This design was run with a modified .lib file in place of the original IHP SG13G2 PDK's. Gate delays, capacitances and power were changed (see the excerpt below), so these are not the results of the original IHP SG13G2. The PDK's .lef, .gds and wire RC files are unchanged.

**src/rtl/riscv_alu_pkg.sv**
```systemverilog
`default_nettype none
// ============================================================================
// Module   : riscv_alu_pkg
// Brief    : Shared ALU control codes, mul/div op codes and sequencer states.
// Revision : 1.0 - initial release
// ============================================================================
package riscv_alu_pkg;

  localparam logic [3:0] ALU_ADD = 4'b0000;
  localparam logic [3:0] ALU_SUB = 4'b1000;

  typedef enum logic [1:0] {
    MD_MUL   = 2'b00,
    MD_MULHU = 2'b01,
    MD_DIVU  = 2'b10,
    MD_REMU  = 2'b11
  } md_op_e;

  typedef enum logic [1:0] {
    IDLE = 2'b00,
    RUN  = 2'b01,
    DONE = 2'b10
  } md_state_e;

  // Divide ops share bit 1; the "upper" result (hi / rem) is selected by bit 0.
  function automatic logic md_is_div(input md_op_e op);
    return op[1];
  endfunction

  function automatic logic md_takes_acc(input md_op_e op);
    return op[0];
  endfunction

endpackage
`default_nettype wire

```
**src/rtl/muldiv_seq_if.sv**
```systemverilog
`default_nettype none
// ============================================================================
// Module   : muldiv_seq_if
// Brief    : Command/result and shared-ALU bundle of the mul/div sequencer.
// Revision : 1.0 - initial release
// ============================================================================
interface muldiv_seq_if #(
  parameter int WIDTH = 32
);
  logic             start;
  logic [1:0]       op;
  logic [WIDTH-1:0] opa;
  logic [WIDTH-1:0] opb;
  logic             busy;
  logic             done;
  logic [WIDTH-1:0] result;
  logic             alu_req;
  logic             alu_gnt;
  logic [WIDTH-1:0] alu_srca;
  logic [WIDTH-1:0] alu_srcb;
  logic [3:0]       alu_control;
  logic [WIDTH-1:0] alu_out;

  // slave: the sequencer; master: the core (command source and ALU owner)
  modport slave (
    input  start, op, opa, opb, alu_gnt, alu_out,
    output busy, done, result, alu_req, alu_srca, alu_srcb, alu_control
  );

  modport master (
    output start, op, opa, opb, alu_gnt, alu_out,
    input  busy, done, result, alu_req, alu_srca, alu_srcb, alu_control
  );
endinterface
`default_nettype wire

```
**src/rtl/muldiv_step.sv**
```systemverilog
`default_nettype none
// ============================================================================
// Module   : muldiv_step
// Brief    : One shift-add / restoring-subtract iteration around the shared ALU.
// Revision : 1.0 - initial release
// ============================================================================
module muldiv_step
  import riscv_alu_pkg::*;
#(
  parameter int WIDTH = 32
) (
  input  logic             is_div,
  input  logic [WIDTH-1:0] acc,      // hi (multiply) or rem (divide)
  input  logic [WIDTH-1:0] q,        // lo (multiply) or quo (divide)
  input  logic [WIDTH-1:0] opa,
  input  logic [WIDTH-1:0] opb,
  input  logic [WIDTH-1:0] alu_out,
  output logic [WIDTH-1:0] srca,
  output logic [WIDTH-1:0] srcb,
  output logic [3:0]       control,
  output logic [WIDTH-1:0] acc_nxt,
  output logic [WIDTH-1:0] q_nxt
);

  logic [WIDTH-1:0] w_mul_b;
  logic [WIDTH-1:0] w_sh;
  logic             w_msb;
  logic             w_carry;
  logic             w_borrow;

  assign w_mul_b = q[0] ? opa : '0;
  assign w_sh    = {acc[WIDTH-2:0], q[WIDTH-1]};
  assign w_msb   = acc[WIDTH-1];

  // The ALU has no carry flag, so carry/borrow are rebuilt from the MSBs.
  assign w_carry  = (acc[WIDTH-1] & w_mul_b[WIDTH-1])
                  | ((acc[WIDTH-1] | w_mul_b[WIDTH-1]) & ~alu_out[WIDTH-1]);
  assign w_borrow = (~w_sh[WIDTH-1] & opb[WIDTH-1])
                  | ((~w_sh[WIDTH-1] | opb[WIDTH-1]) & alu_out[WIDTH-1]);

  always_comb begin
    srca    = acc;
    srcb    = w_mul_b;
    control = ALU_ADD;
    acc_nxt = {w_carry, alu_out[WIDTH-1:1]};
    q_nxt   = {alu_out[0], q[WIDTH-1:1]};
    if (is_div) begin
      srca    = w_sh;
      srcb    = opb;
      control = ALU_SUB;
      // A set msb means the true shifted remainder exceeds 2^WIDTH > divisor.
      if (w_msb | ~w_borrow) begin
        acc_nxt = alu_out;
        q_nxt   = {q[WIDTH-2:0], 1'b1};
      end else begin
        acc_nxt = w_sh;
        q_nxt   = {q[WIDTH-2:0], 1'b0};
      end
    end
  end

endmodule
`default_nettype wire

```
**src/rtl/muldiv_seq.sv**
```systemverilog
`default_nettype none
// ============================================================================
// Module   : muldiv_seq
// Brief    : Multi-cycle MUL/MULHU/DIVU/REMU sequencer borrowing the core ALU.
// Revision : 1.0 - initial release
// ============================================================================
module muldiv_seq
  import riscv_alu_pkg::*;
#(
  parameter int WIDTH = 32,
  parameter int STEPS = 32
) (
  input  logic        clk,
  input  logic        rst_n,
  muldiv_seq_if.slave bus
);

  localparam int             CNT_W    = $clog2(STEPS);
  localparam logic [CNT_W-1:0] LAST_STEP = CNT_W'(STEPS - 1);

  md_state_e        r_state;
  md_op_e           r_op;
  logic [CNT_W-1:0] r_count;
  logic [WIDTH-1:0] r_opa;
  logic [WIDTH-1:0] r_opb;
  logic [WIDTH-1:0] r_acc;
  logic [WIDTH-1:0] r_q;
  logic [WIDTH-1:0] r_result;
  logic             r_busy;
  logic             r_done;
  logic             r_alu_req;

  md_op_e           w_op;
  logic [WIDTH-1:0] w_srca;
  logic [WIDTH-1:0] w_srcb;
  logic [3:0]       w_control;
  logic [WIDTH-1:0] w_acc_nxt;
  logic [WIDTH-1:0] w_q_nxt;

  assign w_op = md_op_e'(bus.op);

  muldiv_step #(
    .WIDTH (WIDTH)
  ) u_step (
    .is_div  (md_is_div(r_op)),
    .acc     (r_acc),
    .q       (r_q),
    .opa     (r_opa),
    .opb     (r_opb),
    .alu_out (bus.alu_out),
    .srca    (w_srca),
    .srcb    (w_srcb),
    .control (w_control),
    .acc_nxt (w_acc_nxt),
    .q_nxt   (w_q_nxt)
  );

  always_ff @(posedge clk or negedge rst_n) begin
    if (!rst_n) begin
      r_state   <= IDLE;
      r_op      <= MD_MUL;
      r_count   <= '0;
      r_opa     <= '0;
      r_opb     <= '0;
      r_acc     <= '0;
      r_q       <= '0;
      r_result  <= '0;
      r_busy    <= 1'b0;
      r_done    <= 1'b0;
      r_alu_req <= 1'b0;
    end else begin
      case (r_state)
        IDLE: begin
          r_done <= 1'b0;
          if (bus.start) begin
            r_op    <= w_op;
            r_opa   <= bus.opa;
            r_opb   <= bus.opb;
            r_count <= '0;
            r_busy  <= 1'b1;
            if (md_is_div(w_op) && (bus.opb == '0)) begin
              // Divide by zero: quotient all ones, remainder is the dividend.
              r_acc    <= bus.opa;
              r_q      <= '1;
              r_result <= md_takes_acc(w_op) ? bus.opa : '1;
              r_done   <= 1'b1;
              r_state  <= DONE;
            end else begin
              r_acc     <= '0;
              r_q       <= md_is_div(w_op) ? bus.opa : bus.opb;
              r_alu_req <= 1'b1;
              r_state   <= RUN;
            end
          end
        end
        RUN: begin
          if (bus.alu_gnt) begin
            r_acc   <= w_acc_nxt;
            r_q     <= w_q_nxt;
            r_count <= r_count + 1'b1;
            if (r_count == LAST_STEP) begin
              // Load the result on entry so it is valid alongside done.
              r_result  <= md_takes_acc(r_op) ? w_acc_nxt : w_q_nxt;
              r_alu_req <= 1'b0;
              r_done    <= 1'b1;
              r_state   <= DONE;
            end
          end
        end
        DONE: begin
          r_done  <= 1'b0;
          r_busy  <= 1'b0;
          r_state <= IDLE;
        end
        default: begin
          r_done    <= 1'b0;
          r_busy    <= 1'b0;
          r_alu_req <= 1'b0;
          r_state   <= IDLE;
        end
      endcase
    end
  end

  assign bus.busy        = r_busy;
  assign bus.done        = r_done;
  assign bus.result      = r_result;
  assign bus.alu_req     = r_alu_req;
  // Operands come straight from held registers, so they stay put while ungranted.
  assign bus.alu_srca    = r_alu_req ? w_srca : '0;
  assign bus.alu_srcb    = r_alu_req ? w_srcb : '0;
  assign bus.alu_control = r_alu_req ? w_control : ALU_ADD;

endmodule
`default_nettype wire
```
**src/flat_wrapper.sv**
```systemverilog
// flat-port wrapper written by rule: the top's interface ports become plain ports
module muldiv_seq_flat import riscv_alu_pkg::*;
#(
  parameter int WIDTH = 32,
  parameter int STEPS = 32
)
  (clk, rst_n, bus_start, bus_op, bus_opa, bus_opb, bus_alu_gnt, bus_alu_out, bus_busy, bus_done, bus_result, bus_alu_req, bus_alu_srca, bus_alu_srcb, bus_alu_control);
  muldiv_seq_if #(.WIDTH(WIDTH)) bus_i ();
  input  logic clk;
  input  logic rst_n;
  input wire logic [$bits(bus_i.start)-1:0] bus_start;
  input wire logic [$bits(bus_i.op)-1:0] bus_op;
  input wire logic [$bits(bus_i.opa)-1:0] bus_opa;
  input wire logic [$bits(bus_i.opb)-1:0] bus_opb;
  input wire logic [$bits(bus_i.alu_gnt)-1:0] bus_alu_gnt;
  input wire logic [$bits(bus_i.alu_out)-1:0] bus_alu_out;
  output wire logic [$bits(bus_i.busy)-1:0] bus_busy;
  output wire logic [$bits(bus_i.done)-1:0] bus_done;
  output wire logic [$bits(bus_i.result)-1:0] bus_result;
  output wire logic [$bits(bus_i.alu_req)-1:0] bus_alu_req;
  output wire logic [$bits(bus_i.alu_srca)-1:0] bus_alu_srca;
  output wire logic [$bits(bus_i.alu_srcb)-1:0] bus_alu_srcb;
  output wire logic [$bits(bus_i.alu_control)-1:0] bus_alu_control;
  assign bus_i.start = bus_start;
  assign bus_i.op = bus_op;
  assign bus_i.opa = bus_opa;
  assign bus_i.opb = bus_opb;
  assign bus_i.alu_gnt = bus_alu_gnt;
  assign bus_i.alu_out = bus_alu_out;
  assign bus_busy = bus_i.busy;
  assign bus_done = bus_i.done;
  assign bus_result = bus_i.result;
  assign bus_alu_req = bus_i.alu_req;
  assign bus_alu_srca = bus_i.alu_srca;
  assign bus_alu_srcb = bus_i.alu_srcb;
  assign bus_alu_control = bus_i.alu_control;
  muldiv_seq #(.WIDTH(WIDTH), .STEPS(STEPS)) u_core (.clk(clk), .rst_n(rst_n), .bus(bus_i));
endmodule
```
**config.mk**
```make
export PLATFORM = ihp-sg13g2
export DESIGN_NAME = muldiv_seq_flat
export DESIGN_NICKNAME = d
export VERILOG_FILES = /design/src/rtl/riscv_alu_pkg.sv /design/src/rtl/muldiv_seq_if.sv /design/src/rtl/muldiv_step.sv /design/src/rtl/muldiv_seq.sv /design/src/flat_wrapper.sv
export SDC_FILE = /design/constraint.sdc
export NUM_CORES = 1
export LEC_CHECK = 0
export BUFFER_PORTS_ARGS = -buffer_cell sg13g2_buf_4
export CORE_MARGIN = 30
export CORE_UTILIZATION = 55
export DETAILED_ROUTE_END_ITERATION = 16
export LIB_FILES = /design/modified/sg13g2_stdcell_typ_1p20V_25C.lib
export PLACE_DENSITY = 0.8
export SLEW_MARGIN = 15
export SYNTH_ARGS = -nofsm -noshare
export SYNTH_HDL_FRONTEND = slang
export SYNTH_SLANG_ARGS = --single-unit
```
**constraint.sdc**
```tcl
create_clock -name clk -period 6.1 [get_ports clk]
set_input_delay 0.305 -clock clk [delete_from_list [all_inputs] [get_ports clk]]
set_output_delay 0.305 -clock clk [all_outputs]
set_load 0.005 [all_outputs]
```
**ihp-sg13g2_excerpts/config.mk**
```make
# Excerpt of ihp-sg13g2/config.mk
# The design's config.mk overrides what is set with ?=.
export DONT_USE_CELLS += \
sg13g2_lgcp_1 \
sg13g2_sighold \
sg13g2_slgcp_1 \
sg13g2_dfrbp_2
export IO_PLACER_V ?= Metal2
export IO_PLACER_H ?= Metal3
export MIN_ROUTING_LAYER    ?= Metal2
export MAX_ROUTING_LAYER    ?= Metal5
```
**ihp-sg13g2_excerpts/tech.lef**
```lef
# Excerpt of ihp-sg13g2/lef/sg13g2_tech.lef
LAYER Metal2
  TYPE ROUTING ;
  DIRECTION VERTICAL ;
  PITCH 0.48 ;
  WIDTH 0.20 ;
END Metal2
LAYER Metal3
  TYPE ROUTING ;
  DIRECTION HORIZONTAL ;
  PITCH 0.42 ;
  WIDTH 0.20 ;
END Metal3
LAYER Metal4
  TYPE ROUTING ;
  DIRECTION VERTICAL ;
  PITCH 0.48 ;
  WIDTH 0.20 ;
END Metal4
LAYER Metal5
  TYPE ROUTING ;
  DIRECTION HORIZONTAL ;
  PITCH 0.42 ;
  WIDTH 0.20 ;
END Metal5
# Excerpt of ihp-sg13g2/lef/sg13g2_stdcell.lef
SITE CoreSite
  CLASS CORE ;
  SIZE 0.48 BY 3.78 ;
END CoreSite
```
**ihp-sg13g2_excerpts/setRC.tcl**
```tcl
# Excerpt of ihp-sg13g2/setRC.tcl
# Resistance in kohm and capacitance in pF, per um of wire. Final timing uses extracted values instead.
set_layer_rc -layer Metal2 -resistance 2.53519E-03 -capacitance 1.69121E-04
set_layer_rc -layer Metal3 -resistance 1.54329E-03 -capacitance 1.82832E-04
set_layer_rc -layer Metal4 -resistance 6.31424E-04 -capacitance 1.66454E-04
set_layer_rc -layer Metal5 -resistance 6.84051E-04 -capacitance 8.57431E-05
set_wire_rc -signal -resistance 2.07259E-03 -capacitance 1.73072E-04
set_wire_rc -clock -resistance 2.48603E-03 -capacitance 1.44812E-04
```
**ihp-sg13g2_excerpts/modified/cells.lib**
```liberty
/* modified .lib: these are not the original PDK's values */
/* Excerpt of the modified library that the flow read. Cells: for some kinds of gate, the type with
   the most total area after synthesis (run 1). It also covers part of the worst setup path after
   layout (run 1). Some of that path's arcs have their delay table, with only the index points near
   the path's slews and loads. Where several tables fit an arc's edges, the slowest sets its delay;
   tables that set no delay on this path are left out. Further tables are examples, with their first
   few index points only. Other cells, attributes and tables are omitted. */
/* /design/modified/sg13g2_stdcell_typ_1p20V_25C.lib (modified) */
library (sg13g2_stdcell_typ_1p20V_25C) {
  delay_model : table_lookup;
  capacitive_load_unit (1,pf);
  leakage_power_unit : "1pW";
  time_unit : "1ns";
  voltage_unit : "1V";
  input_threshold_pct_fall : 50;
  input_threshold_pct_rise : 50;
  nom_voltage : 1.2;
  output_threshold_pct_fall : 50;
  output_threshold_pct_rise : 50;
  slew_lower_threshold_pct_fall : 20;
  slew_lower_threshold_pct_rise : 20;
  slew_upper_threshold_pct_fall : 80;
  slew_upper_threshold_pct_rise : 80;
  power_lut_template (POWER_7x7ds1) {
    variable_1 : input_transition_time;
    variable_2 : total_output_net_capacitance;
  }
  lu_table_template (TIMING_DELAY_7x7ds1) {
    variable_1 : input_net_transition;
    variable_2 : total_output_net_capacitance;
  }
  power_lut_template (passive_POWER_7x1ds1) {
    variable_1 : input_transition_time;
  }
  cell (sg13g2_a22oi_1) {
    area : 10.8486;
    cell_leakage_power : 205.52;
    pin (Y) {
      direction : "output";
      function : "!((A1*A2)+(B1*B2))";
      timing () {
        related_pin : "A1";
        timing_sense : negative_unate;
        timing_type : combinational;
        cell_rise (TIMING_DELAY_7x7ds1) {
          index_1 ("0.0186, 0.0966, 0.174");
          index_2 ("0.001, 0.0234");
          values ( \
            "0.0697571, 0.23936", \
            "0.105816, 0.282324", \
            "0.127259, 0.318087" \
          );
        }
      }
    }
    pin (A1) {
      direction : "input";
      capacitance : 0.00297947;
    }
    pin (A2) {
      direction : "input";
      capacitance : 0.00297186;
    }
    pin (B1) {
      direction : "input";
      capacitance : 0.00291636;
    }
    pin (B2) {
      direction : "input";
      capacitance : 0.00289477;
    }
  }
  cell (sg13g2_and2_1) {
    area : 9.072;
    cell_leakage_power : 279.348;
    pin (X) {
      direction : "output";
      function : "(A*B)";
      timing () {
        related_pin : "B";
        timing_sense : positive_unate;
        timing_type : combinational;
        cell_fall (TIMING_DELAY_7x7ds1) {
          index_1 ("0.0186, 0.0966, 0.174");
          index_2 ("0.001, 0.0234");
          values ( \
            "0.0675893, 0.129762", \
            "0.107102, 0.170519", \
            "0.132948, 0.197847" \
          );
        }
      }
    }
    pin (A) {
      direction : "input";
      capacitance : 0.00264426;
    }
    pin (B) {
      direction : "input";
      capacitance : 0.00263756;
    }
  }
  cell (sg13g2_buf_1) {
    area : 7.2576;
    cell_leakage_power : 137.896;
    pin (X) {
      direction : "output";
      function : "A";
      timing () {
        related_pin : "A";
        timing_sense : positive_unate;
        timing_type : combinational;
        cell_rise (TIMING_DELAY_7x7ds1) {
          index_1 ("0.0186, 0.0966, 0.174, 0.3294");
          index_2 ("0.0234, 0.039, 0.0648");
          values ( \
            "0.139531, 0.192258, 0.279291", \
            "0.180566, 0.233379, 0.320275", \
            "0.206643, 0.259355, 0.346398", \
            "0.245272, 0.297885, 0.384534" \
          );
        }
      }
    }
    pin (A) {
      direction : "input";
      capacitance : 0.00210495;
    }
  }
  cell (sg13g2_buf_4) {
    area : 14.5152;
    pin (X) {
      direction : "output";
      function : "A";
      timing () {
        related_pin : "A";
        timing_sense : positive_unate;
        timing_type : combinational;
        cell_fall (TIMING_DELAY_7x7ds1) {
          index_1 ("0.0186, 0.0966, 0.174");
          index_2 ("0.001, 0.0936");
          values ( \
            "0.075558, 0.153242", \
            "0.120813, 0.199717", \
            "0.150675, 0.232103" \
          );
        }
      }
    }
    pin (A) {
      direction : "input";
      capacitance : 0.003443;
    }
  }
  cell (sg13g2_dfrbpq_1) {
    area : 48.9888;
    cell_leakage_power : 581.988;
    pin (Q) {
      direction : "output";
      function : "IQ";
      timing () {
        related_pin : "CLK";
        timing_sense : non_unate;
        timing_type : rising_edge;
        cell_rise (TIMING_DELAY_7x7ds1) {
          index_1 ("0.0186, 0.0966");
          index_2 ("0.001, 0.0234");
          values ( \
            "0.257915, 0.365567", \
            "0.319907, 0.428508" \
          );
        }
      }
    }
    pin (CLK) {
      direction : "input";
      capacitance : 0.00246502;
      internal_power () {
        rise_power (passive_POWER_7x1ds1) {
          index_1 ("0.0186, 0.0966");
          values ( \
            "0.0185586, 0.0179096" \
          );
        }
      }
    }
    pin (D) {
      direction : "input";
      capacitance : 0.00126346;
    }
    pin (RESET_B) {
      direction : "input";
      capacitance : 0.00452713;
    }
    ff (IQ,IQN) {
      clear : "RESET_B'";
      clocked_on : "CLK";
      next_state : "D";
    }
  }
  cell (sg13g2_inv_1) {
    area : 5.4432;
    cell_leakage_power : 86.9444;
    pin (Y) {
      direction : "output";
      function : "!(A)";
      timing () {
        related_pin : "A";
        timing_sense : negative_unate;
        timing_type : combinational;
        cell_rise (TIMING_DELAY_7x7ds1) {
          index_1 ("0.0186, 0.0966");
          index_2 ("0.001, 0.0234, 0.039");
          values ( \
            "0.0324922, 0.134137, 0.202456", \
            "0.0629368, 0.201259, 0.2723" \
          );
        }
      }
    }
    pin (A) {
      direction : "input";
      capacitance : 0.00260938;
    }
  }
  cell (sg13g2_mux2_1) {
    area : 18.144;
    cell_leakage_power : 381.825;
    pin (X) {
      direction : "output";
      function : "(!S*A0)+(S*A1)";
      timing () {
        related_pin : "S";
        timing_sense : negative_unate;
        timing_type : combinational;
        when : "(A0 * !A1)";
        cell_fall (TIMING_DELAY_7x7ds1) {
          index_1 ("0.0966, 0.174, 0.3294, 0.6408");
          index_2 ("0.001, 0.0234");
          values ( \
            "0.261428, 0.361755", \
            "0.293764, 0.393913", \
            "0.340149, 0.44044", \
            "0.407994, 0.508321" \
          );
        }
      }
      internal_power () {
        related_pin : "S";
        rise_power (POWER_7x7ds1) {
          index_1 ("0.0186, 0.0966");
          index_2 ("0.001, 0.0234, 0.039");
          values ( \
            "0.011709, 0.0122, 0.0122355", \
            "0.0115912, 0.0120573, 0.0121326" \
          );
        }
      }
    }
    pin (A0) {
      direction : "input";
      capacitance : 0.00289177;
    }
    pin (A1) {
      direction : "input";
      capacitance : 0.00299999;
    }
    pin (S) {
      direction : "input";
      capacitance : 0.00525232;
    }
  }
  cell (sg13g2_nand2_1) {
    area : 7.2576;
    cell_leakage_power : 164.116;
    pin (Y) {
      direction : "output";
      function : "!(A*B)";
      timing () {
        related_pin : "A";
        timing_sense : negative_unate;
        timing_type : combinational;
        cell_rise (TIMING_DELAY_7x7ds1) {
          index_1 ("0.0186, 0.0966");
          index_2 ("0.001, 0.0234");
          values ( \
            "0.0308965, 0.11813", \
            "0.0594396, 0.176138" \
          );
        }
      }
    }
    pin (A) {
      direction : "input";
      capacitance : 0.00331882;
    }
    pin (B) {
      direction : "input";
      capacitance : 0.00342484;
    }
  }
  cell (sg13g2_nor2_1) {
    area : 7.2576;
    cell_leakage_power : 137.653;
    pin (Y) {
      direction : "output";
      function : "!(A+B)";
      timing () {
        related_pin : "A";
        timing_sense : negative_unate;
        timing_type : combinational;
        cell_rise (TIMING_DELAY_7x7ds1) {
          index_1 ("0.0186, 0.0966");
          index_2 ("0.001, 0.0234");
          values ( \
            "0.0620829, 0.255917", \
            "0.0971037, 0.301979" \
          );
        }
      }
    }
    pin (A) {
      direction : "input";
      capacitance : 0.00352719;
    }
    pin (B) {
      direction : "input";
      capacitance : 0.00338611;
    }
  }
  cell (sg13g2_o21ai_1) {
    area : 9.072;
    cell_leakage_power : 226.686;
    pin (Y) {
      direction : "output";
      function : "!((A1+A2)*B1)";
      timing () {
        related_pin : "A1";
        timing_sense : negative_unate;
        timing_type : combinational;
        cell_rise (TIMING_DELAY_7x7ds1) {
          index_1 ("0.0186, 0.0966, 0.174");
          index_2 ("0.001, 0.0234, 0.039");
          values ( \
            "0.0795414, 0.266116, 0.393871", \
            "0.113464, 0.304678, 0.43277", \
            "0.135522, 0.33768, 0.466241" \
          );
        }
      }
      internal_power () {
        related_pin : "B1";
        rise_power (POWER_7x7ds1) {
          index_1 ("0.0186, 0.0966");
          index_2 ("0.001, 0.0234, 0.039");
          values ( \
            "0.00276182, 0.00359934, 0.00358691", \
            "0.00251171, 0.00321443, 0.00327798" \
          );
        }
      }
    }
    pin (A1) {
      direction : "input";
      capacitance : 0.003911;
    }
    pin (A2) {
      direction : "input";
      capacitance : 0.0038751;
    }
    pin (B1) {
      direction : "input";
      capacitance : 0.00372317;
    }
  }
  cell (sg13g2_or4_1) {
    area : 14.5152;
    cell_leakage_power : 223.396;
    pin (X) {
      direction : "output";
      function : "(A+B+C+D)";
      timing () {
        related_pin : "A";
        timing_sense : positive_unate;
        timing_type : combinational;
        cell_rise (TIMING_DELAY_7x7ds1) {
          index_1 ("0.0186, 0.0966");
          index_2 ("0.001, 0.0234");
          values ( \
            "0.0979475, 0.198927", \
            "0.160414, 0.261171" \
          );
        }
      }
    }
    pin (A) {
      direction : "input";
      capacitance : 0.00323481;
    }
    pin (B) {
      direction : "input";
      capacitance : 0.00312144;
    }
    pin (C) {
      direction : "input";
      capacitance : 0.00308049;
    }
    pin (D) {
      direction : "input";
      capacitance : 0.00297786;
    }
  }
  cell (sg13g2_tielo) {
    area : 7.2576;
    cell_leakage_power : 61.3189;
    pin (L_LO) {
      direction : "output";
      function : "0";
    }
  }
  cell (sg13g2_xnor2_1) {
    area : 14.5152;
    cell_leakage_power : 190.872;
    pin (Y) {
      direction : "output";
      function : "!(A^B)";
      timing () {
        related_pin : "A";
        timing_sense : non_unate;
        timing_type : combinational;
        cell_rise (TIMING_DELAY_7x7ds1) {
          index_1 ("0.0186, 0.0966");
          index_2 ("0.001, 0.0234");
          values ( \
            "0.0587478, 0.201328", \
            "0.0884928, 0.23607" \
          );
        }
      }
    }
    pin (A) {
      direction : "input";
      capacitance : 0.00584666;
    }
    pin (B) {
      direction : "input";
      capacitance : 0.00529184;
    }
  }
}
```
The following results are with the modified .lib, not the original.
**Word level (Yosys, flattened, before mapping)**

Index checks and enable logic that the tools add are counted.

- Output and inout port bits: 103
- Memories: 0
- Bits in latches: 0
- Bits of input ports: 102
- Bits in read-only memories: 0
- Bits in registers: 172
- Memory bits (writable): 0

- Shifts and indexed selects: 0
- Add/sub/neg operators: 1
- Reductions and logical operators: 11
- Div/mod/pow operators: 0
- Multiplexer cells: 47
- Equal/unequal tests: 8
- Bitwise operators: 14
- Multiply operators: 0
- Order comparisons: 0

Operators by type and width:

| kind | count |
|---|---|
| $mux W32 | 21 |
| $pmux W32 S2 | 3 |
| $logic_not A32 Y1 | 1 |
| $mux W1 | 10 |
| $mux W5 | 2 |
| $pmux W5 S2 | 1 |
| $reduce_and A5 Y1 | 2 |
| $mux W2 | 4 |
| $mux W4 | 2 |
| $ne A2 B2 Y1 const B | 3 |
| $reduce_and A2 Y1 | 3 |
| $reduce_and A3 Y1 | 2 |
| $add A5 B1 Y5 const B | 1 |
| $eq A5 B5 Y1 const B | 1 |
| $not A1 Y1 | 5 |
| $or A1 B1 Y1 | 5 |
| $and A1 B1 Y1 | 4 |
| $ne A2 B1 Y1 const B | 2 |
| $pmux W1 S2 | 2 |
| $pmux W2 S2 | 1 |
| $pmux W1 S3 | 1 |
| $eq A2 B1 Y1 const B | 1 |
| $eq A2 B2 Y1 const B | 1 |
| $logic_not A2 Y1 | 1 |
| 2 further kinds | 2 |

**Longest topological paths before layout**

Gate-level depths: netlist (run 1).

- Word-level depth: 12
- Depth in mapped cells: 10

**Cells and area by module**

A second synthesis (run 1) with hierarchy kept.

- Cell total of the unflattened synthesis: 1090
- Area total of the unflattened synthesis: 18820.7 µm²

Modules (own cells, without submodules):

| module | cells each | times used | sequential area each (µm²) | area an instance (µm²) |
|---|---|---|---|---|
| muldiv_seq | 859 | 1 | 8426.1 | 15574.2 |
| muldiv_step | 231 | 1 | 0.0 | 3246.5 |

**Worst setup path before layout (run 1)**

OpenSTA, ideal clock, no wires.

- Kind: input to register
- Start: in bus_alu_out[31]
- End: reg u_core.r_result[2] (netlist: u_core.bus.result[2])
- Path buffers: 2
- Cell stages on the path: 8
- Slack: 4079 ps
- Data required time: 5889 ps
- Data arrival time: 1810 ps
- Cell sequence: buf_1 > or2_1 > a22oi_1 > buf_1 > mux2_1 > mux4_1 > mux2_1 > mux2_1

- Cells in the longest elaborated chain, start to end: 10

Ends and longest elaborated chain:

| what | line | text |
|---|---|---|
| from (decl) | flat_wrapper.sv:16 | `input wire logic [$bits(bus_i.alu_out)-1:0] bus_alu_out;` |
| $and A1 B1 Y1 | muldiv_step.sv:39 | `\| ((~w_sh[WIDTH-1] \| opb[WIDTH-1]) & alu_out[WIDTH-1]);` |
| $or A1 B1 Y1 | muldiv_step.sv:39 |  |
| $not A1 Y1 | muldiv_step.sv:52 | `if (w_msb \| ~w_borrow) begin` |
| $or A1 B1 Y1 | muldiv_step.sv:52 |  |
| $mux W32 | muldiv_step.sv:52 |  |
| $mux W32 | muldiv_step.sv:47 | `if (is_div) begin` |
| $mux W32 | muldiv_seq.sv:103 | `r_result <= md_takes_acc(r_op) ? w_acc_nxt : w_q_nxt;` |
| $mux W32 | muldiv_seq.sv:101 | `if (r_count == LAST_STEP) begin` |
| $mux W32 | muldiv_seq.sv:97 | `if (bus.alu_gnt) begin` |
| $pmux W32 S2 | muldiv_seq.sv:72 | `case (r_state)` |
| to (signal assigned) | muldiv_seq.sv:85 | `r_result <= md_takes_acc(w_op) ? bus.opa : '1;` |
| to (signal assigned) | muldiv_seq.sv:103 |  |
| to (decl) | muldiv_seq.sv:28 | `logic [WIDTH-1:0] r_result;` |

Every way passes these cells. The select of a mux whose other input is x is not followed.
A chain may end at the register's enable or synchronous reset.

**Worst setup path after layout (run 1)**

- Start: reg u_core.r_op[1]
- End: out bus_alu_srca[5]

- Cells in the longest elaborated chain, start to end: 2

Ends and longest elaborated chain:

| what | line | text |
|---|---|---|
| from (decl) | muldiv_seq.sv:22 | `md_op_e r_op;` |
| from (signal assigned) | muldiv_seq.sv:76 | `r_op <= w_op;` |
| $mux W32 | muldiv_step.sv:47 |  |
| $mux W32 | muldiv_seq.sv:130 | `assign bus.alu_srca = r_alu_req ? w_srca : '0;` |
| to (decl) | flat_wrapper.sv:21 | `output wire logic [$bits(bus_i.alu_srca)-1:0] bus_alu_srca;` |

Every way passes these cells.

**Use of the excerpt's cells after synthesis (run 1)**

Instances and area:

| library cell | count | area of all instances (µm²) |
|---|---|---|
| dfrbpq_1 | 172 | 8426.1 |
| mux2_1 | 115 | 2086.6 |
| o21ai_1 | 175 | 1587.6 |
| nand2_1 | 180 | 1306.4 |
| a22oi_1 | 110 | 1193.3 |
| buf_1 | 93 | 675.0 |
| inv_1 | 69 | 375.6 |
| and2_1 | 39 | 353.8 |
| nor2_1 | 38 | 275.8 |
| buf_4 | 2 | 29.0 |
| or4_1 | 1 | 14.5 |
| xnor2_1 | 1 | 14.5 |
| tielo | 1 | 7.3 |
| types not in the excerpt (20) | 228 | 2402.3 |
| all cells | 1224 | 18747.7 |

**Cell delays on the worst setup path of the routed design (run 1)**

Extracted parasitics: loads include the wires, and delays are computed at the effective capacitance, not at the whole load.

- Kind: register to output
- Launch clock arrival: 0.4470 ns

Arcs:

| library cell | pins | edge in and out | input wire delay (ns) | input slew (ns) | load (pF) | cell delay (ns) | output arrival (ns) |
|---|---|---|---|---|---|---|---|
| dfrbpq_1 | CLK to Q | rise to rise | 0.0000 | 0.0321 | 0.0071 | 0.2978 | 0.7448 |
| buf_1 | A to X | rise to rise | 0.0001 | 0.0644 | 0.0392 | 0.2169 | 0.9618 |
| buf_1 | A to X | rise to rise | 0.0001 | 0.1995 | 0.0401 | 0.2688 | 1.2307 |
| buf_1 | A to X | rise to rise | 0.0006 | 0.2047 | 0.0331 | 0.2468 | 1.4781 |
| buf_1 | A to X | rise to rise | 0.0005 | 0.1709 | 0.0349 | 0.2441 | 1.7227 |
| buf_1 | A to X | rise to rise | 0.0006 | 0.1793 | 0.0276 | 0.2220 | 1.9452 |
| buf_1 | A to X | rise to rise | 0.0002 | 0.1441 | 0.0440 | 0.2658 | 2.2113 |
| mux2_1 | S to X | rise to fall | 0.0001 | 0.2233 | 0.0136 | 0.3648 | 2.5762 |
| and2_1 | B to X | fall to fall | 0.0003 | 0.1032 | 0.0055 | 0.1220 | 2.6984 |
| buf_4 | A to X | fall to fall | 0.0001 | 0.0335 | 0.0096 | 0.0914 | 2.7899 |

- Data arrival time: 2.7900 ns
- Data required time: 5.7950 ns
- Slack: 3.0050 ns

The following results are with the modified .lib, not the original.
==> metrics.md, run 1 <==
| Metric | Value |
|---|---|
| Status | `finished, violations left` |
| Failing checks | `max-fanout violations` |
| Critical-path top delay cell | `mux2_1` |
| Vias | `10300` |
| Synthesized instance count | `1224` |
| Total die area | `59900 µm²` |
| RSZ-0062 raised after global routing | `no` |
| Clock Tree Root | `buf_8` |
| WL Metal3 | `25.0 mm` |
| Detail-routed net length per standard cell | `33.6 µm` |
| Top Usage Layer GRT | `Metal2` |
| Power per cell area | `305 nW/µm²` |
| Distinct cells, synth | `33` |
| Area growth syn-to-layout | `25.5%` |
| Final nets | `1631` |
| CTS Buf Count | `49` |
| Top delay family on crit path | `buffers and inverters` |
| Worst-path fanout max | `8` |
| Routed vias/inst | `6.69` |
| # fillers | `1519` |
| GPL Wtd Cong | `0.556` |
| Final worst-path cycle share | `0.507` |
| Post-layout util | `0.703` |
| Antenna violations before repair | `0` |
| Hold_buf cts | `0` |
| FF+latch area | `8430 µm²` |
| Die Y-Extent | `245 µm` |
| Most frequent cells in the layout | `201 x buf_4, 180 x nand2_1, 175 x o21ai_1` |
| Metal4 WL | `2.85 mm` |
| Worst Path Buf+Inv | `7` |
| Yosys reg bits | `172` |
| Number of routed nets with antenna violations | `0` |
| Global-route wire length before repair | `75.6 mm` |
| Post-cts resize count | `0` |
| Total Routed Length | `51.7 mm` |
| Synth Warn # | `1` |
| Crit path cell chain | `buf_1 -> buf_1 -> buf_1 -> buf_1 -> buf_1 -> buf_1 -> mux2_1 -> and2_1 -> buf_4` |
| Number of DRC markers in iteration 0 | `791` |
| Worst slew margin | `0.729` |
| Max-fanout violation count | `1` |
| Grt ovf | `0` |
| Hold Path Class | `in2reg` |
| Metal2 GRT Util | `0.258` |
| CTS HTree Levels | `5` |
| Worst vdd ir | `7.69 mV` |
| WS Path Type | `reg2out` |
| Max_cap viols | `0` |
| DRT Pass-1 Iters | `5` |
| GR Util Metal3 | `0.194` |
| Critical Path AT | `2.79 ns` |
| CTS Buffer Depth | `3` |
| Main flop type after synthesis | `dfrbpq_1` |
| Starting density of the core | `0.561` |
| Clock Latency Late Sink | `0.45 ns` |
| Setup_tns | `0 ns` |
| Startpoint types | `flop` |
| Hpwl dp | `42.1 mm` |
| Slew @ Worst Pin | `0.679 ns` |
| Vias in the first global route | `10300` |
| Gr usage total | `0.113` |
| Reg2Reg Setup Slack | `3.03 ns` |
| Taps Inserted | `0` |
| Worst-path clk slew | `0.03 ns` |
| Maximum clock frequency | `0.323 GHz` |
| WL Metal2 | `23.7 mm` |
| Leakage | `968 nW` |
| Final max-slew violation count | `0` |
| Largest net degree at the start of global routing | `17` |
| CP max stage delay | `0.36 ns` |
| Share of cells above drive strength 1 | `0.166` |
| Avg Inst Size Synth | `15.3 µm²` |
| Clock skew | `0.00666 ns` |
| Clock tree from TritonCTS | `built` |
| Kind of end point of the critical path | `output port` |
| Most common cell after layout, fill and taps aside | `buf_4` |
| Ant. Diodes | `0` |
| Min Tclk post-route | `3.10 ns` |
| I/O Pins | `205` |
| Required time of the critical path | `5.79 ns` |
| Core area | `33400 µm²` |
| Most Frequent Cell on Critical Path | `buf_1` |
| Final hold violations | `0` |
| # setup viols final | `0` |
| Residual DRC | `0` |
| Clk sinks | `172` |
| # rows | `48` |
| Metal4 GRT Util | `0.00464` |
| Port Buf Inserts | `201` |
| Post-CTS Repair Setup Buffers | `0` |
| Area of the multi-input gates | `8990 µm²` |
| Post-Syn Area | `18800 µm²` |
| Die width | `245 µm` |
| Seq/Total Area, Yosys | `0.449` |
## per-stage QoR
stage	instances	worst slack, ns	total power [W]	cell area [µm²]	hold WS (ns)
global route	1539	2.86	0.00746	23500	0.114
CTS	1539	3.04	0.00716	23500	0.0862
finish	1539	3.00	0.00718	23500	0.113
global placement	1478	3.28	0.00606	22000	0.450
floorplan	1226	4.08	0.00534	18800	0.442
detailed placement	1478	3.15	0.00611	22000	0.458
## path summary, 6_finish.rpt
check,from,endpoint,cells after the start
min in group asynchronous,rst_n,u_core.bus.result[9],1
hold reg to reg,u_core.bus.result[31],u_core.bus.result[31],2
max in group asynchronous,rst_n,u_core.r_opb[28],6
hold / removal,bus_op[0],u_core.r_op[0],3
setup / recovery,u_core.r_op[1],bus_alu_srca[5],9
setup reg to reg,u_core.r_acc[31],u_core.bus.result[10],9
## sequential cells by signal (all words and copies together) (netlist names)
| name | flops |
|---|---|
| u_core.bus.result | 32 |
| u_core.r_acc | 32 |
| u_core.r_opa | 32 |
| u_core.r_opb | 32 |
| u_core.r_q | 32 |
| u_core.r_count | 5 |
| u_core.r_op | 2 |
| u_core.r_state | 2 |
| u_core.bus.alu_req | 1 |
| u_core.bus.busy | 1 |
| u_core.bus.done | 1 |
## tightest hold or removal path, stage by stage
cell and delay, ns:
buf_4 0.09, nand2_1 0.06, o21ai_1 0.05
## kinds of logic (layout without fill, tap and decap cells)
logic type | Yosys count | count (layout) | share of synthesized area
simple gates | 394 | 394 | 0.173
compound gates | 351 | 351 | 0.189
buf+inv | 187 | 500 | 0.0709
flops | 172 | 172 | 0.449
mux | 117 | 117 | 0.115
xor+xnor | 2 | 2 | 0.00155
other cells | 1 | 3 | 0.000387
## synthesized netlist by cell type (29+ instances only)
| master | instances | area share |
|---|---|---|
| nand2_1 | 180 | 0.070 |
| o21ai_1 | 175 | 0.085 |
| dfrbpq_1 | 172 | 0.45 |
| mux2_1 | 115 | 0.11 |
| a22oi_1 | 110 | 0.064 |
| buf_1 | 93 | 0.036 |
| inv_1 | 69 | 0.020 |
| nand3_1 | 49 | 0.024 |
| and2_1 | 39 | 0.019 |
| nor2_1 | 38 | 0.015 |
| nand2b_1 | 36 | 0.017 |
| a21oi_1 | 35 | 0.017 |
| nor2b_1 | 30 | 0.015 |
| a221oi_1 | 29 | 0.022 |
## power by group
group	internal [W]	switching, W
Clock	0.000698	0.000354
Combinational	0.00116	0.00112
Sequential	0.00362	0.000227
## cell type report
type                    instances  area share
inverters                      70      0.0163
clock inverters                12     0.00278
multi-input cells             864       0.382
clock buffers                  49      0.0639
tie cells                       3    0.000925
repair buffers                369       0.176
flip-flops and latches        172       0.358
## per-layer routing
metal	vias up	share of wire
Metal5	-	0.0013
Metal4	8	0.055
Metal3	451	0.48
Metal2	4791	0.46
Metal1	5041	-
(Power assumes the default switching activity.)
==> run 2, diff against run 1 <==
ABC_AREA = 1   (was unset)
PLACE_DENSITY = 0.79   (was 0.8)
clock period = 2.9 ns   (was 6.1 ns; I/O delays follow)
The following results are with the modified .lib, not the original.
==> run 2 against run 1 <==
Compared with the run above: the flow still finishes with violations (max-fanout violations); critical path depth grew 1; clock power up 110%; global-route usage up 0.39 points; die area rose by 3.3%; largest power group unchanged.
==> metrics.md, run 2 <==
| Metric | Value |
|---|---|
| Status | `finished, violations left (unchanged)` |
| Failing checks | `max-fanout violations (unchanged)` |
| Clock Tree Root | `buf_8 (unchanged)` |
| Largest net degree at the start of global routing | `17 (unchanged)` |
| Vias | `11900 (was 10300)` |
| Detail-routed net length per standard cell | `30.1 µm (was 33.6 µm)` |
| Total die area | `61800 µm² (was 59900 µm²)` |
| Post-route cell area | `25100 µm² (was 23500 µm²)` |
| Placed instance area | `22600 µm² (was 22000 µm²)` |
| Startpoint types | `flop (unchanged)` |
| Total Routed Length | `55.6 mm (was 51.7 mm)` |
| Global-route wire length before repair | `82.6 mm (was 75.6 mm)` |
| Worst-path clk slew | `0.03 ns (about the same)` |
| Post-synth top cells | `298 x nand2_1, 235 x o21ai_1, 172 x dfrbpq_1 (was 180 x nand2_1, 175 x o21ai_1, 172 x dfrbpq_1)` |
| Post-Syn Area | `19600 µm² (was 18800 µm²)` |
| Residual DRC | `0 (unchanged)` |
| Yosys reg bits | `172 (unchanged)` |
| Yosys top cell by area | `dfrbpq_1 (unchanged)` |
| Die width | `249 µm (was 245 µm)` |
| CTS HTree Levels | `5 (unchanged)` |
| Power per cell area | `632 nW/µm² (was 305 nW/µm²)` |
| Top Usage Layer GRT | `Metal2 (unchanged)` |
| Vias in the first global route | `11300 (was 10300)` |
| Slew @ Worst Pin | `0.590 ns (was 0.679 ns)` |
| Port Buf Inserts | `201 (unchanged)` |
| WS Path Type | `reg2reg (was reg2out)` |
| GR Util Metal3 | `0.167 (was 0.194)` |
| Reg2Reg Setup Slack | `0.25 ns (was 3.03 ns)` |
| Leakage | `974 nW (was 968 nW)` |
| Clock skew | `0.0228 ns (was 0.00666 ns)` |
| Antenna violations before repair | `0 (unchanged)` |
| RSZ-0062 raised after global routing | `no (unchanged)` |
| Metal2 GRT Util | `0.305 (was 0.258)` |
| Worst-path fanout max | `8 (unchanged)` |
| Hold Path Class | `in2reg (unchanged)` |
| Avg Inst Size Synth | `13.3 µm² (was 15.3 µm²)` |
| Synth Warn # | `1 (unchanged)` |
| Yosys top cell area share | `0.431 (was 0.449)` |
| Required time of the critical path | `3.13 ns (was 5.79 ns)` |
| Clock tree from TritonCTS | `built (unchanged)` |
| Top cells by area, synth | `dfrbpq_1 43%, nand2_1 11%, o21ai_1 11% (was dfrbpq_1 45%, mux2_1 11%, o21ai_1 8.5%)` |
| Final nets | `1941 (was 1631)` |
| Seq/Total Area, Yosys | `0.431 (was 0.449)` |
| Taps Inserted | `0 (unchanged)` |
| Most frequent cells in the layout | `298 x nand2_1, 235 x o21ai_1, 201 x buf_4 (was 201 x buf_4, 180 x nand2_1, 175 x o21ai_1)` |
| Final hold violations | `0 (unchanged)` |
| Critical Path AT | `2.88 ns (was 2.79 ns)` |
| Kind of end point of the critical path | `flop (was output port)` |
| Final max-slew violation count | `0 (unchanged)` |
| Main flop type after synthesis | `dfrbpq_1 (unchanged)` |
| Final worst-path cycle share | `0.915` |
| GPL Wtd Cong | `0.577 (was 0.556)` |
| Number of DRC markers in iteration 0 | `1035 (was 791)` |
| Area growth syn-to-layout | `28.1% (was 25.5%)` |
| Clk sinks | `172 (unchanged)` |
| Clock Latency Late Sink | `0.46 ns (was 0.45 ns)` |
| Ant. Diodes | `0 (unchanged)` |
| Hpwl dp | `44.4 mm (was 42.1 mm)` |
| Metal4 GRT Util | `0.00996 (was 0.00464)` |
| Setup_tns | `0 ns (unchanged)` |
| Cell with the most instances after synthesis | `nand2_1 (unchanged)` |
| Max_cap viols | `0 (unchanged)` |
| I/O Pins | `205 (unchanged)` |
| Distinct cells, synth | `28 (was 33)` |
| CTS Buffer Depth | `3 (unchanged)` |
| Share of cells above drive strength 1 | `0.171 (was 0.166)` |
| Number of routed nets with antenna violations | `0 (unchanged)` |
| Worst vdd ir | `39.2 mV (was 7.69 mV)` |
| Maximum clock frequency | `0.377 GHz` |
| Most common cell after layout, fill and taps aside | `nand2_1 (was buf_4)` |
| Worst slew margin | `0.765 (was 0.729)` |
| Synthesized instance count | `1471 (was 1224)` |
| # rows | `49 (was 48)` |
| DRT Pass-1 Iters | `5 (unchanged)` |
| Gr usage total | `0.117 (was 0.113)` |
| Die Y-Extent | `249 µm (was 245 µm)` |
| CTS Buf Count | `49 (unchanged)` |
| Starting density of the core | `0.561 (about the same)` |
| Core area | `34900 µm² (was 33400 µm²)` |
| # setup viols final | `0 (unchanged)` |
| Min Tclk post-route | `2.65 ns` |
| Routed vias/inst | `6.43 (was 6.69)` |
| Max-fanout violation count | `1 (unchanged)` |
| Post-CTS Repair Setup Buffers | `0 (unchanged)` |
| Grt ovf | `0 (unchanged)` |
| Post-cts resize count | `0 (unchanged)` |
[run 2: cell count changes after synthesis, sizes merged, moves of 8 or more]
cell and change:
and2 -33, nand3 +8, o21ai +60, nand2 +152, nand2b -34, a22oi -59, nor2 +95, a21oi +133
inv +67, mux2 -87, a221oi -29, nor2b -26, nand4 +11
[run 2: kinds of logic (layout without fill, tap and decap cells)]
kind of cell    count (synthesis)  count (layout)  share of synthesized area
mux                            28              28                     0.0260
flops                         172             172                      0.431
buf+inv                       257             633                      0.100
simple gates                  557             557                      0.226
other cells                     1               3                   0.000371
compound gates                456             456                      0.217
[run 2: what timing repair did]
item                                    CTS  global route
hold endpoints to repair                 51             5
endpoints found under the setup margin    0             0
hold buffers                             47             5
[run 2: metal layers]
layer   vias up  part of all wire  wire, µm
Metal4       10             0.077      4300
Metal1     5754                 -         -
Metal5        -           0.00058        32
Metal3      598              0.41     22700
Metal2     5535              0.51     28600
[run 2: path summary, 6_finish.rpt]
kind,startpoint,cells past startpoint,endpoint
max in group asynchronous,rst_n,5,u_core.r_opb[21]
min reg2reg,u_core.r_opa[16],2,u_core.r_opa[16]
min in group asynchronous,rst_n,2,u_core.bus.result[27]
max reg2reg,u_core.r_state[0],10,u_core.r_q[11]
min,bus_opa[20],3,u_core.r_opa[20]
max,u_core.r_state[0],10,u_core.r_q[11]
[run 2: through the flow]
stage	hold slack (ns)	power, W	setup slack [ns]	utilization	instances
after floorplan	0.300	0.0116	1.25	-	1473
after global placement	0.418	0.0134	0.526	0.650	1736
after detailed placement	0.419	0.0135	0.343	0.650	1736
after CTS	0.00256	0.0158	0.276	0.717	1844
after global routing	0.00968	0.0165	0.0328	0.719	1849
final	0.0355	0.0158	0.245	0.719	1849
[run 2: layout make-up]
class / count / area (µm²)
tie: 3 / 21.8
multi-input combinational: 1041 / 9170
inverter: 137 / 767
clock buffer: 49 / 1500
fill: 1649 / 9790
sequential: 172 / 8430
clock inverter: 12 / 65.3
timing repair buffer: 435 / 5110
[run 2: where the power goes]
group / switching [W] / internal, W / total, W
Sequential: 0.000505 / 0.00790 / 0.00840
Clock: 0.000753 / 0.00147 / 0.00222
Combinational: 0.00296 / 0.00225 / 0.00521
Total: 0.00422 / 0.0116 / 0.0158
[run 2: worst max-delay path: stages (launching register included)]
cell,delay [ns]
dfrbpq_1,0.40
inv_2,0.14
nor2_2,0.25
buf_1,0.26
buf_2,0.23
buf_1,0.24
buf_1,0.24
buf_1,0.26
nand2_1,0.17
a21oi_1,0.15
a22oi_1,0.10
==> run 3, diff against run 2 <==
--- a/config.mk
+++ b/config.mk
@@ -9,3 +9,3 @@
 export BUFFER_PORTS_ARGS = -buffer_cell sg13g2_buf_4
-export CORE_MARGIN = 30
+export CORE_MARGIN = 25
 export CORE_UTILIZATION = 55
--- a/constraint.sdc
+++ b/constraint.sdc
@@ -3,2 +3,2 @@
 set_output_delay 0.145 -clock clk [all_outputs]
-set_load 0.005 [all_outputs]
+set_load 0.01 [all_outputs]
The following results are with the modified .lib, not the original.
==> run 3 against run 2 <==
Compared with the run above: the run still ends with max-fanout violations unresolved; global-route usage increased by 0.85 points; clock skew fell by 0.015 ns; die area is 7.9% lower; cell count is essentially flat; worst setup slack improved by 0.018 ns; non-clock buffer count decreased by 1; critical path depth down 3; final area shrank 0.29%; critical endpoint is now bus_alu_srcb[4]; sequential power about the same.
==> metrics.md, run 3 (synthesis results as in run 2) <==
| Metric | Value |
|---|---|
| Status | `finished, violations left (unchanged)` |
| Failing checks | `max-fanout violations (unchanged)` |
| Area growth syn-to-layout | `27.7% (was 28.1%)` |
| Required time of the critical path | `2.76 ns (was 3.13 ns)` |
| CTS Buffer Depth | `3 (unchanged)` |
| Sequential fraction of design power | `0.526 (was 0.530)` |
| Most common cell after layout, fill and taps aside | `nand2_1 (unchanged)` |
| Core area | `34900 µm² (unchanged)` |
| Power per cell area | `640 nW/µm² (was 632 nW/µm²)` |
| Kind of end point of the critical path | `output port (was flop)` |
| Die width | `239 µm (was 249 µm)` |
| # setup viols final | `0 (unchanged)` |
| # rows | `49 (unchanged)` |
| Worst-path clk slew | `0.03 ns (about the same)` |
| CTS Buf Count | `49 (unchanged)` |
| Max_cap viols | `0 (unchanged)` |
| Clock tree from TritonCTS | `built (unchanged)` |
| Startpoint types | `flop (unchanged)` |
| Metal2 GRT Util | `0.337 (was 0.305)` |
| Vias | `12000 (was 11900)` |
| Clk sinks | `172 (unchanged)` |
| Internal Power | `0.0116 W (about the same)` |
| Metal4 GRT Util | `0.00670 (was 0.00996)` |
| Vias in the first global route | `11300 (about the same)` |
| WS Path Type | `reg2out (was reg2reg)` |
| Total die area | `56900 µm² (was 61800 µm²)` |
| Number of DRC markers in iteration 0 | `1141 (was 1035)` |
| I/O Pins | `205 (unchanged)` |
| Total Routed Length | `55.2 mm (was 55.6 mm)` |
| Min Tclk post-route | `2.64 ns (was 2.65 ns)` |
| Hpwl dp | `43.2 mm (was 44.4 mm)` |
| Gr usage total | `0.125 (was 0.117)` |
| Share of cells above drive strength 1 | `0.167 (was 0.171)` |
| Taps Inserted | `0 (unchanged)` |
| Most frequent cells in the layout | `298 x nand2_1, 235 x o21ai_1, 202 x buf_4 (was 298 x nand2_1, 235 x o21ai_1, 201 x buf_4)` |
| RSZ-0062 raised after global routing | `no (unchanged)` |
| Combinational power share | `0.334 (was 0.329)` |
| Sw power | `0.00437 W (was 0.00422 W)` |
| Maximum clock frequency | `0.379 GHz (was 0.377 GHz)` |
| Max-fanout violation count | `1 (unchanged)` |
| Leakage | `975 nW (was 974 nW)` |
| Residual DRC | `0 (unchanged)` |
| Sw Ratio | `0.273 (was 0.267)` |
| Slew @ Worst Pin | `0.590 ns (about the same)` |
| Hold Path Class | `in2reg (unchanged)` |
| Final hold violations | `0 (unchanged)` |
| Top Usage Layer GRT | `Metal2 (unchanged)` |
| Starting density of the core | `0.561 (unchanged)` |
| Clock skew | `0.00802 ns (was 0.0228 ns)` |
| Critical Path AT | `2.49 ns (was 2.88 ns)` |
| Clock Tree Root | `buf_8 (unchanged)` |
| Largest net degree at the start of global routing | `17 (unchanged)` |
| Setup_tns | `0 ns (unchanged)` |
| Global-route wire length before repair | `82.9 mm (was 82.6 mm)` |
| Final max-slew violation count | `0 (unchanged)` |
| Ant. Diodes | `0 (unchanged)` |
| Area of the multi-input gates | `9170 µm² (unchanged)` |
| Routed vias/inst | `6.47 (was 6.43)` |
| CTS HTree Levels | `5 (unchanged)` |
| Worst-path fanout max | `8 (unchanged)` |
| DRT Pass-1 Iters | `5 (unchanged)` |
| Worst vdd ir | `11.2 mV (was 39.2 mV)` |
| Clk pwr share | `0.140 (about the same)` |
| Post-CTS Repair Setup Buffers | `0 (unchanged)` |
| Worst slew margin | `0.765 (about the same)` |
| Clock Latency Late Sink | `0.46 ns (about the same)` |
| Antenna violations before repair | `0 (unchanged)` |
| Die Y-Extent | `239 µm (was 249 µm)` |
| Final nets | `1940 (was 1941)` |
| # fillers | `1651 (was 1649)` |
| Final worst-path cycle share | `0.909 (was 0.915)` |
| Design Power | `0.0160 W (was 0.0158 W)` |
| Number of routed nets with antenna violations | `0 (unchanged)` |
| GR Util Metal3 | `0.175 (was 0.167)` |
| FF+latch area | `8430 µm² (unchanged)` |
| Grt ovf | `0 (unchanged)` |
| GPL Wtd Cong | `0.552 (was 0.577)` |
| Detail-routed net length per standard cell | `29.9 µm (was 30.1 µm)` |
| Port Buf Inserts | `201 (unchanged)` |
-- run 3: changes by cell type in the layout (fill, tap and decap cells not counted), sizes merged --
| cell | before | now |
|---|---|---|
| buf | 432 | 439 |
| dlygate4sd3 | 52 | 44 |
-- run 3: metal layers --
layer	routed length, µm	up-vias
Metal1	-	5746
Metal2	28900	5629
Metal3	22000	586
Metal4	4250	3
Metal5	33	-
-- run 3: area by class of cell --
type | instances | area share
Sequential cell | 172 | 0.337
Tie cell | 3 | 0.000871
Multi-Input combinational cell | 1041 | 0.367
Clock buffer | 49 | 0.0602
Timing Repair Buffer | 434 | 0.201
Inverter | 137 | 0.0307
Clock inverter | 12 | 0.00261
-- run 3: final timing paths --
path | end | depth (start not counted) | slack, ns | startpoint
max | bus_alu_srcb[4] | 7 | 0.26 | u_core.bus.alu_req
min | u_core.r_opb[28] | 2 | 0.02 | bus_opb[28]
max reg2reg | u_core.bus.result[9] | 10 | 0.26 | u_core.r_state[0]
min reg2reg | u_core.r_opa[14] | 2 | 0.47 | u_core.r_opa[14]
min in group asynchronous | u_core.r_acc[27] | 2 | 0.47 | rst_n
max in group asynchronous | u_core.r_opb[14] | 5 | 1.45 | rst_n
-- run 3: critical path: stages (launching register included) --
cell,delay [ns]
dfrbpq_1,0.42
inv_1,0.16
nor2_1,0.52
buf_8,0.25
buf_1,0.25
nand2_1,0.16
o21ai_1,0.10
buf_4,0.18
-- run 3: metrics by stage --
stage	utilization	hold WS, ns	cell area [µm²]	worst slack (ns)	instances
6_report	0.717	0.0156	25000	0.263	1848
5_1_grt	0.717	0.00252	25000	0.0510	1848
3_5_place_dp	0.651	0.419	22700	0.485	1743
2_1_floorplan	-	0.300	19600	1.25	1473
4_1_cts	0.715	0.000656	24900	0.278	1844
3_3_place_gp	0.651	0.420	22700	0.543	1743
-- run 3: repair_timing --
item / in CTS / in global routing
endpoints found under the hold margin: 44 / 4
hold buffers: 40 / 4
resized for setup: 0 / 0
-- run 3: power by group through the flow --
| stage | Clock (W) | Sequential, W | Combinational, W |
|---|---|---|---|
| 2_1_floorplan | 0 | 0.00832 | 0.00345 |
| 3_3_place_gp | 0 | 0.00841 | 0.00507 |
| 3_5_place_dp | 0 | 0.00844 | 0.00518 |
| 4_1_cts | 0.00222 | 0.00839 | 0.00527 |
| 5_1_grt | 0.00234 | 0.00849 | 0.00584 |
| 6_report | 0.00224 | 0.00841 | 0.00535 |
